## src/rtl/ped_request_conditioner.sv

```systemverilog
`default_nettype none
// ============================================================================
//  Module   : ped_request_conditioner
//  Purpose  : Pedestrian push-button conditioning (sync, debounce, latched
//             request with holdoff) and 1 s timebase for the crossing controller.
//  Revision : 1.0 - initial release
// ============================================================================
module ped_request_conditioner #(
    parameter int TICK_DIV      = 50000000,
    parameter int DB_CYCLES     = 1000000,
    parameter int HOLDOFF_TICKS = 3
) (
    input  logic clk,
    input  logic reset,
    input  logic btn_n,
    input  logic tick_clr,
    input  logic req_ack,
    output logic tick_1s,
    output logic req_pending,
    output logic wait_led
);

    localparam int c_TICK_W = (TICK_DIV > 1) ? $clog2(TICK_DIV) : 1;
    localparam int c_DB_W   = (DB_CYCLES > 1) ? $clog2(DB_CYCLES) : 1;
    localparam int c_HOLD_W = (HOLDOFF_TICKS > 1) ? $clog2(HOLDOFF_TICKS) : 1;

    localparam logic [c_TICK_W-1:0] c_TICK_LAST = c_TICK_W'(TICK_DIV - 1);
    localparam logic [c_DB_W-1:0]   c_DB_LAST   = c_DB_W'(DB_CYCLES - 1);
    localparam logic [c_HOLD_W-1:0] c_HOLD_LAST = c_HOLD_W'(HOLDOFF_TICKS - 1);

    typedef enum logic [1:0] {
        S_IDLE    = 2'd0,
        S_PENDING = 2'd1,
        S_SERVED  = 2'd2
    } state_t;

    // ------------------------------------------------------------------
    // Input synchroniser; r_vld marks when r_sync2 holds a real sample
    // ------------------------------------------------------------------
    logic       r_sync1;
    logic       r_sync2;
    logic [1:0] r_vld;

    always_ff @(posedge clk or negedge reset) begin
        if (!reset) begin
            r_sync1 <= 1'b1;
            r_sync2 <= 1'b1;
            r_vld   <= 2'b00;
        end else begin
            r_sync1 <= btn_n;
            r_sync2 <= r_sync1;
            r_vld   <= {r_vld[0], 1'b1};
        end
    end

    // ------------------------------------------------------------------
    // Debounce and press detection
    // ------------------------------------------------------------------
    logic              r_stable;
    logic              r_stable_d;
    logic              r_armed;
    logic [c_DB_W-1:0] r_db_cnt;
    logic              w_press_evt;

    always_ff @(posedge clk or negedge reset) begin
        if (!reset) begin
            r_stable   <= 1'b1;
            r_stable_d <= 1'b1;
            r_armed    <= 1'b0;
            r_db_cnt   <= '0;
        end else begin
            r_stable_d <= r_stable;
            if (r_sync2 == r_stable) begin
                r_db_cnt <= '0;
            end else if (r_db_cnt == c_DB_LAST) begin
                r_stable <= r_sync2;
                r_db_cnt <= '0;
            end else begin
                r_db_cnt <= r_db_cnt + c_DB_W'(1);
            end
            // A button held through reset must be seen released before it can request
            if (r_vld[1] && r_sync2 && r_stable) begin
                r_armed <= 1'b1;
            end
        end
    end

    assign w_press_evt = r_stable_d & ~r_stable & r_armed;

    // ------------------------------------------------------------------
    // Timebase; a clear wins over the terminal count
    // ------------------------------------------------------------------
    logic [c_TICK_W-1:0] r_tick_cnt;
    logic                r_tick;

    always_ff @(posedge clk or negedge reset) begin
        if (!reset) begin
            r_tick_cnt <= '0;
            r_tick     <= 1'b0;
        end else if (tick_clr) begin
            r_tick_cnt <= '0;
            r_tick     <= 1'b0;
        end else if (r_tick_cnt == c_TICK_LAST) begin
            r_tick_cnt <= '0;
            r_tick     <= 1'b1;
        end else begin
            r_tick_cnt <= r_tick_cnt + c_TICK_W'(1);
            r_tick     <= 1'b0;
        end
    end

    // ------------------------------------------------------------------
    // Request FSM with registered outputs
    // ------------------------------------------------------------------
    state_t              r_state;
    state_t              w_state_nxt;
    logic [c_HOLD_W-1:0] r_hold;
    logic [c_HOLD_W-1:0] w_hold_nxt;
    logic                r_req_pending;
    logic                r_wait;
    logic                w_pending_nxt;
    logic                w_wait_nxt;

    always_ff @(posedge clk or negedge reset) begin
        if (!reset) begin
            r_state       <= S_IDLE;
            r_hold        <= '0;
            r_req_pending <= 1'b0;
            r_wait        <= 1'b0;
        end else begin
            r_state       <= w_state_nxt;
            r_hold        <= w_hold_nxt;
            r_req_pending <= w_pending_nxt;
            r_wait        <= w_wait_nxt;
        end
    end

    always_comb begin
        w_state_nxt = r_state;
        w_hold_nxt  = r_hold;
        w_wait_nxt  = 1'b0;
        case (r_state)
            S_IDLE: begin
                if (w_press_evt) begin
                    w_state_nxt = S_PENDING;
                    w_wait_nxt  = 1'b1;
                end
            end
            S_PENDING: begin
                if (req_ack) begin
                    w_state_nxt = S_SERVED;
                    w_hold_nxt  = '0;
                end else begin
                    w_wait_nxt = r_tick ? ~r_wait : r_wait;
                end
            end
            S_SERVED: begin
                if (r_tick) begin
                    if (r_hold == c_HOLD_LAST) begin
                        w_state_nxt = S_IDLE;
                        w_hold_nxt  = '0;
                    end else begin
                        w_hold_nxt = r_hold + c_HOLD_W'(1);
                    end
                end
            end
            default: begin
                w_state_nxt = S_IDLE;
                w_hold_nxt  = '0;
            end
        endcase
        w_pending_nxt = (w_state_nxt == S_PENDING);
    end

    assign tick_1s     = r_tick;
    assign req_pending = r_req_pending;
    assign wait_led    = r_wait;

endmodule
`default_nettype wire

```

## config.mk

```make
export PLATFORM = ihp-sg13g2
export DESIGN_NAME = ped_request_conditioner
export DESIGN_NICKNAME = d
export VERILOG_FILES = /design/src/rtl/ped_request_conditioner.sv
export SDC_FILE = /design/constraint.sdc
export NUM_CORES = 1
export LEC_CHECK = 0
export ABC_CLOCK_PERIOD_IN_PS = 1630
export BUFFER_PORTS_ARGS = -buffer_cell sg13g2_buf_2
export CAP_MARGIN = 20
export CORE_ASPECT_RATIO = 0.8
export CORE_MARGIN = 22
export CORE_UTILIZATION = 40
export CTS_BUF_LIST = sg13g2_buf_2
export DETAILED_ROUTE_END_ITERATION = 12
export GPL_TIMING_DRIVEN = 0
export PLACE_DENSITY_LB_ADDON = 0.05
export SETUP_SLACK_MARGIN = 0.15
export SLEW_MARGIN = 5
export SYNTH_ARGS = -nofsm -noshare
export SYNTH_HDL_FRONTEND = slang
export SYNTH_SLANG_ARGS = --single-unit
```

## constraint.sdc

```tcl
create_clock -name clk -period 1.63 [get_ports clk]
set_input_delay 0.326 -clock clk [delete_from_list [all_inputs] [get_ports clk]]
set_output_delay 0.326 -clock clk [all_outputs]
set_load 0.02 [all_outputs]
```

==> out/results.ini, run 1 <==
[status]
outcome = finished, violations left
failed_checks = max-fanout violations

[pwr]
sw_frac_of_total = 0.145
p_clk_frac = 0.209
p_sw_w = 0.000371
power_density_nw_per_um2 = 474
ir_drop_mv = 3.83
p_int_w = 0.00219
total_power_w = 0.00256
p_leak_nw = 444
p_comb_frac = 0.021
p_seq_frac = 0.769

[die]
ios = 8
die_y_um = 144
dieArea_um2 = 24200
die_x_um = 169
rows = 26
tapCellCount = 0
start_util = 0.407
coreArea_um2 = 12200

[worst_setup_path]
reg2reg_slack_ps = 280
critPathKind = reg2reg
critical_path_required_ps = 1820
worst_ep_arrival_time_ps = 1540
worstSetupStartpointType = register
endpoint_kind = register
path_max_fanout = 8

[synth]
synth.distinct_cells = 28
synth_top_area_cell = dfrbpq_1
ys_ff_latch = 59
yosysWarnings = 1
synth_area_leaders = dfrbpq_1, xor2_1, nor2_1
yosysSeqAreaShare = 0.581
synth_nets = 275
synthCells = 270
netlist_area_um2 = 4970
avgSynthCellArea_um2 = 18.4
synth_common_cells = dfrbpq_1, nor2_1, xor2_1, nand3_1
ys.flop_type = dfrbpq_1
synth.most_common_cell = dfrbpq_1
yosysTopAreaCellShare = 0.581

[routing]
dr.pass1.iters = 4
routedWlPerCell_um = 21.3
wl_metal3_um = 3100
via_per_inst = 5.78
vias = 1854
totalWireLength_um = 6850
ant_nets = 0
dr_wl_metal4_um = 6
post-route-drc-count = 0
drtIter0Drc = 34
highest-signal-layer = Metal4
metal2_length_um = 3740

[clock_network]
cts-buffers-inserted = 17
clock_latency_ps = 310
clock_path_buffers = 2
cts_hold_buffers = 0
htreeDepth = 4
clk_pin_slew_ps = 50
tritoncts = built
cts_num_sinks = 59
cts-root-buf = buf_2

[finish]
syn_to_final_growth_pct = 8.54
diodes = 0
drive_above_1_share = 0.0966
finalNetCount = 323

[sta]
timing.final.setup_violations = 0
period_needed_ps = 1350
fin_crit_sh = 0.828
finClkSkew_ps = 7.47
tns_ps = 0
finalWorstSetupSlack_ps = 280
worstMarginPinSlew_ps = 312
timing.fmax_mhz = 741
fanout_violations = 1
slew_violations = 0
rsz0062_at_grt = no
hold_viol = 0
relSlewSlack = 0.876

[global_routing]
track_usage = 0.0415
grt_overflow = 0
grt_max_degree = 17
grt_pass1_wl_um = 11100
antenna_found_initial = 0
grt_pass1_vias = 1952

[place]
port_buffers = 6
place.gp.congestion = 0.472
hpwl_um = 4760
dp_slack_ps = 161

[hold_path]
hp-class = in2reg

[run]
max-cap-violations = 0

==> cell families (layout without fill, tap and decap cells) <==
group           Yosys count  count (layout)  synth area share
flops                    59              59             0.581
mux                       2               2           0.00730
buf+inv                  22              73            0.0270
compound gates           13              13            0.0255
other cells               1               1           0.00146
xor+xnor                 43              43             0.126
simple gates            130             130             0.232
==> state kept, by name (all words and copies together) (netlist names) <==
name and flops:
r_state 1, r_stable 1, r_sync1 1, r_db_cnt 20
r_sync2 1, wait_led 1, tick_1s 1, r_hold 2
req_pending 1, r_armed 1, r_vld 2, r_stable_d 1
r_tick_cnt 26
==> metrics by stage <==
stage | utilization | hold slack [ps] | instance area (um^2) | instances
global placement | 0.411 | 184 | 5030 | 276
CTS | 0.436 | 107 | 5330 | 315
detailed placement | 0.422 | 184 | 5150 | 293
finish | 0.442 | 122 | 5400 | 321
floorplan | - | 184 | 4970 | 270
global route | 0.442 | 72.9 | 5400 | 321
==> cell type report <==
| cell class | count | area, um^2 |
|---|---|---|
| fill | 728 | 6820 |
| inverter | 15 | 81.6 |
| multi-input combinational | 188 | 1950 |
| clock buffer | 17 | 154 |
| sequential | 59 | 2890 |
| buffer | 7 | 52.6 |
| clock inverter | 5 | 27.2 |
| tie | 1 | 7.26 |
| timing repair buffer | 29 | 232 |
==> power groups by stage <==
stage / Combinational [W] / Clock [W] / Sequential, W
after floorplan: 0.0000200 / 0 / 0.00200
after global placement: 0.0000470 / 0 / 0.00200
after detailed placement: 0.0000561 / 0 / 0.00200
after CTS: 0.0000567 / 0.000555 / 0.00197
after global routing: 0.0000613 / 0.000614 / 0.00196
final: 0.0000544 / 0.000535 / 0.00197
==> critical path, cell delays in order, from the launching register on <==
cell and delay [ps]:
dfrbpq_1 240, nand4_1 140, buf_4 110, nor3_2 130, buf_2 120, buf_1 160
nand4_1 150, xor2_1 120, nor2_1 60
==> what timing repair did <==
| action | 4_1_cts | 5_1_grt |
|---|---|---|
| setup endpoints to repair | 0 | 16 |
| resized for setup | 0 | 2 |
| hold endpoints to repair | 0 | 0 |
| setup buffers | 0 | 6 |
==> cells in the final DEF, fill, tap and decap left out, types with 3 or more instances in the layout <==
cell type / n
nand2b_1: 3
xnor2_1: 13
nor4_1: 3
xor2_1: 30
nand2_1: 16
dfrbpq_1: 59
buf_2: 26
nand3_1: 17
a21oi_1: 4
nor2_1: 54
buf_1: 26
inv_1: 20
nand4_1: 16
and2_1: 5
o21ai_1: 6
==> worst paths after layout <==
kind	start	to	cells after the start
worst max register to register	r_tick_cnt[0]	r_tick_cnt[22]	8
worst min register to register	r_sync1	r_sync2	0
worst max-delay path	r_tick_cnt[0]	r_tick_cnt[22]	8
worst min-delay path	btn_n	r_sync1	2
max in group asynchronous	reset	r_db_cnt[3]	4
min in group asynchronous	reset	r_db_cnt[7]	2
==> routing by layer <==
layer | up-vias | GRT usage
Metal5 | - | 0
Metal4 | 0 | 0
Metal3 | 4 | 0.0700
Metal2 | 813 | 0.0999
Metal1 | 1037 | -
Note: power is estimated with default switching activity, not from simulation.
==> run 2: changes to the inputs <==
--- a/config.mk
+++ b/config.mk
@@ -5,7 +5,8 @@
 export SDC_FILE = /design/constraint.sdc
 export NUM_CORES = 1
 export LEC_CHECK = 0
-export ABC_CLOCK_PERIOD_IN_PS = 1630
+export ABC_AREA = 1
+export ABC_CLOCK_PERIOD_IN_PS = 1200
 export BUFFER_PORTS_ARGS = -buffer_cell sg13g2_buf_2
 export CAP_MARGIN = 20
 export CORE_ASPECT_RATIO = 0.8
==> constraint.sdc (replaced) <==
create_clock -name clk -period 1.2 [get_ports clk]
set_input_delay 0.24 -clock clk [delete_from_list [all_inputs] [get_ports clk]]
set_output_delay 0.24 -clock clk [all_outputs]
set_load 0.02 [all_outputs]
==> run 2 against run 1 <==
  * Combinational power grew 64%
  * The flow finishes with violations (max-fanout violations, negative setup slack)
  * Area after synthesis shrank 2.9%
  * Flip-flop and latch count is the same
  * Sequential share of layout area shrank 6.6 points
  * Critical endpoint is now r_tick_cnt[24]
  * Highest routed layer unchanged
  * Hold slack lost 21 ps
  * Design area grew 15%
==> out/results.ini, run 2 <==
[status]
outcome = finished, violations left
failed_checks = max-fanout violations, negative setup slack

[place]
dp_slack_ps = -710
dp.cells = 313
place.gp.congestion = 0.482
hpwl_um = 5040
port_buffers = 7

[finish]
drive_above_1_share = 0.341
syn_to_final_growth_pct = 28.2
mostFrequentLayoutCell = buf_1
finalNetCount = 409
final_cell_mix = buf_1, buf_2, dfrbpq_1
diodes = 0
reg.largest.list = r_tick_cnt (26), r_db_cnt (20)
finish.utilization = 0.535
final-instance-count-excl-fill = 416
largest_reg_flops = 26
top_register = r_tick_cnt

[sta]
slew_violations = 0
tns_ps = -8340
finalWorstSetupSlack_ps = -417
finClkSkew_ps = 11.7
fanout_violations = 1
worstMarginPinSlew_ps = 268
rsz0062_at_grt = yes
hold_viol = 0
relSlewSlack = 0.893
timing.final.setup_violations = 30
fin_crit_sh = 1.35
timing.fmax_mhz = 619
period_needed_ps = 1620

[synth]
yosysTopAreaCellShare = 0.599
synth.most_common_cell = dfrbpq_1
synth_area_leaders = dfrbpq_1, nor3_1, nor2_1
avgSynthCellArea_um2 = 16.4
synth.distinct_cells = 23
synth_nets = 299
synth_common_cells = dfrbpq_1, inv_1, nor2_1, nor3_1, nand2_1
synthCells = 294
netlist_area_um2 = 4830
yosysSeqAreaShare = 0.599
synth_top_area_cell = dfrbpq_1
ys.flop_type = dfrbpq_1
yosysWarnings = 1
ys_ff_latch = 59

[worst_setup_path]
critPathMaxStageDelay_ps = 200
critical_path_required_ps = 1410
worstSetupStartpointType = register
endpoint_kind = register
cp_top_family = simple AND/OR/NAND/NOR gates
cpMaxStageDelayCell = dfrbpq_2
worst_ep_arrival_time_ps = 1830
rr_endpoint = r_tick_cnt[24]
reg2reg_from = r_tick_cnt[0]
r2r_cells = 15
reg2reg_slack_ps = -420
crit_path_frequent_cell = nor3_2
critPathKind = reg2reg
path_buf_inv = 3
cp_cell_sequence = nand2_2 -> nor3_2 -> nand4_1 -> buf_2 -> nor3_2 -> buf_2 -> nand2_2 -> nor2b_2 -> nand2_2 -> nor3_2 -> nand3_1 -> nor2b_2 -> inv_2 -> nor3_2 -> nor3_2
path_max_fanout = 3

[routing]
wl_metal3_um = 3850
drtIter0Drc = 87
totalWireLength_um = 8250
dr.pass1.iters = 4
ant_nets = 0
post-route-drc-count = 0
routedWlPerCell_um = 19.8
vias = 2195
dr_wl_metal4_um = 31
metal2_length_um = 4370
via_per_inst = 5.28
highest-signal-layer = Metal4

[hold_path]
hp-class = in2reg
holdPathStages = 2
min-delay-start = tick_clr
hold_end = r_tick_cnt[1]

[pwr]
power_density_nw_per_um2 = 594
p_seq_frac = 0.724
p_clk_frac = 0.252
p_comb_frac = 0.024
p_sw_w = 0.000563
sw_frac_of_total = 0.153
ir_drop_mv = 6.15
p_leak_nw = 364
total_power_w = 0.00368
p_int_w = 0.00311

[run]
max-cap-violations = 0

[clock_network]
cts-root-buf = buf_2
tritoncts = built
clock_path_buffers = 2
clock_latency_ps = 330
cts_num_sinks = 59
htreeDepth = 4
cts-buffers-inserted = 17
clk_pin_slew_ps = 60

[global_routing]
grt_pass1_wl_um = 13200
grt_max_degree = 17
track_usage = 0.0495
grt_overflow = 0
grt_pass1_vias = 2325
antenna_found_initial = 0

[die]
dieArea_um2 = 23700
coreArea_um2 = 11600
start_util = 0.417
tapCellCount = 0
die_x_um = 167
ios = 8
die_y_um = 142
rows = 25

run 2: cell count changes in the layout (fill, tap and decap cells not counted), moves of 13 or more:
| cell | before | now |
|---|---|---|
| buf_1 | 26 | 63 |
| xor2_1 | 30 | 1 |
| nor3_1 | 2 | 30 |
| inv_1 | 20 | 46 |
| nor3_2 | 2 | 26 |
| buf_2 | 26 | 49 |
| nor2_1 | 54 | 34 |
| nor2_2 | 0 | 18 |
| xnor2_1 | 13 | 0 |
run 2: timing repair:
item,in CTS,in global routing
cloned,0,0
pin swaps,27,28
hold buffers,0,1
setup buffers,54,17
endpoints found under the hold margin,0,1
resized for setup,36,51
endpoints found under the setup margin,35,40
run 2: layout make-up:
class | count | area (um^2)
clock inverter | 5 | 27.2
buffer | 2 | 14.5
multi-input combinational | 179 | 1880
fill | 659 | 5380
inverter | 53 | 314
tie | 1 | 7.26
timing repair buffer | 91 | 800
clock buffer | 26 | 236
sequential | 59 | 2910
run 2: logic make-up after synthesis:
family | after synthesis | share of synthesized area
simple gates | 164 | 0.307
other cells | 1 | 0.00150
flops | 59 | 0.599
xor+xnor | 1 | 0.00301
compound gates | 14 | 0.0267
buf+inv | 55 | 0.0628
run 2: how the worst max path moves through the flow:
stage	startpoint	to	slack (ps)	cells past startpoint
after floorplan	r_tick_cnt[1]	r_tick_cnt[24]	-400	12
after global placement	r_tick_cnt[0]	r_tick_cnt[24]	-730	12
after detailed placement	r_tick_cnt[1]	r_tick_cnt[25]	-710	11
after CTS	r_tick_cnt[1]	r_tick_cnt[24]	-500	14
after global routing	r_tick_cnt[1]	r_tick_cnt[24]	-560	15
final	r_tick_cnt[0]	r_tick_cnt[24]	-420	15
run 2: per-layer routing:
metal	track usage	vias to the layer above
Metal1	-	1238
Metal2	0.117	947
Metal3	0.0854	10
Metal4	0	0
Metal5	0	-
run 2: metrics by stage:
| step | area (um^2) | hold WS [ps] |
|---|---|---|
| after floorplan | 4860 | 184 |
| after global placement | 4920 | 184 |
| after detailed placement | 5010 | 184 |
| after CTS | 5810 | 14.4 |
| after global routing | 6190 | 59.7 |
| final | 6190 | 101 |
run 2: power by group through the flow:
stage               Clock, W  Combinational, W  Sequential, W
floorplan                  0         0.0000231        0.00271
global placement           0         0.0000625        0.00271
detailed placement         0         0.0000734        0.00270
CTS                 0.000947         0.0000814        0.00266
global route         0.00105          0.000101        0.00265
finish              0.000926         0.0000890        0.00266
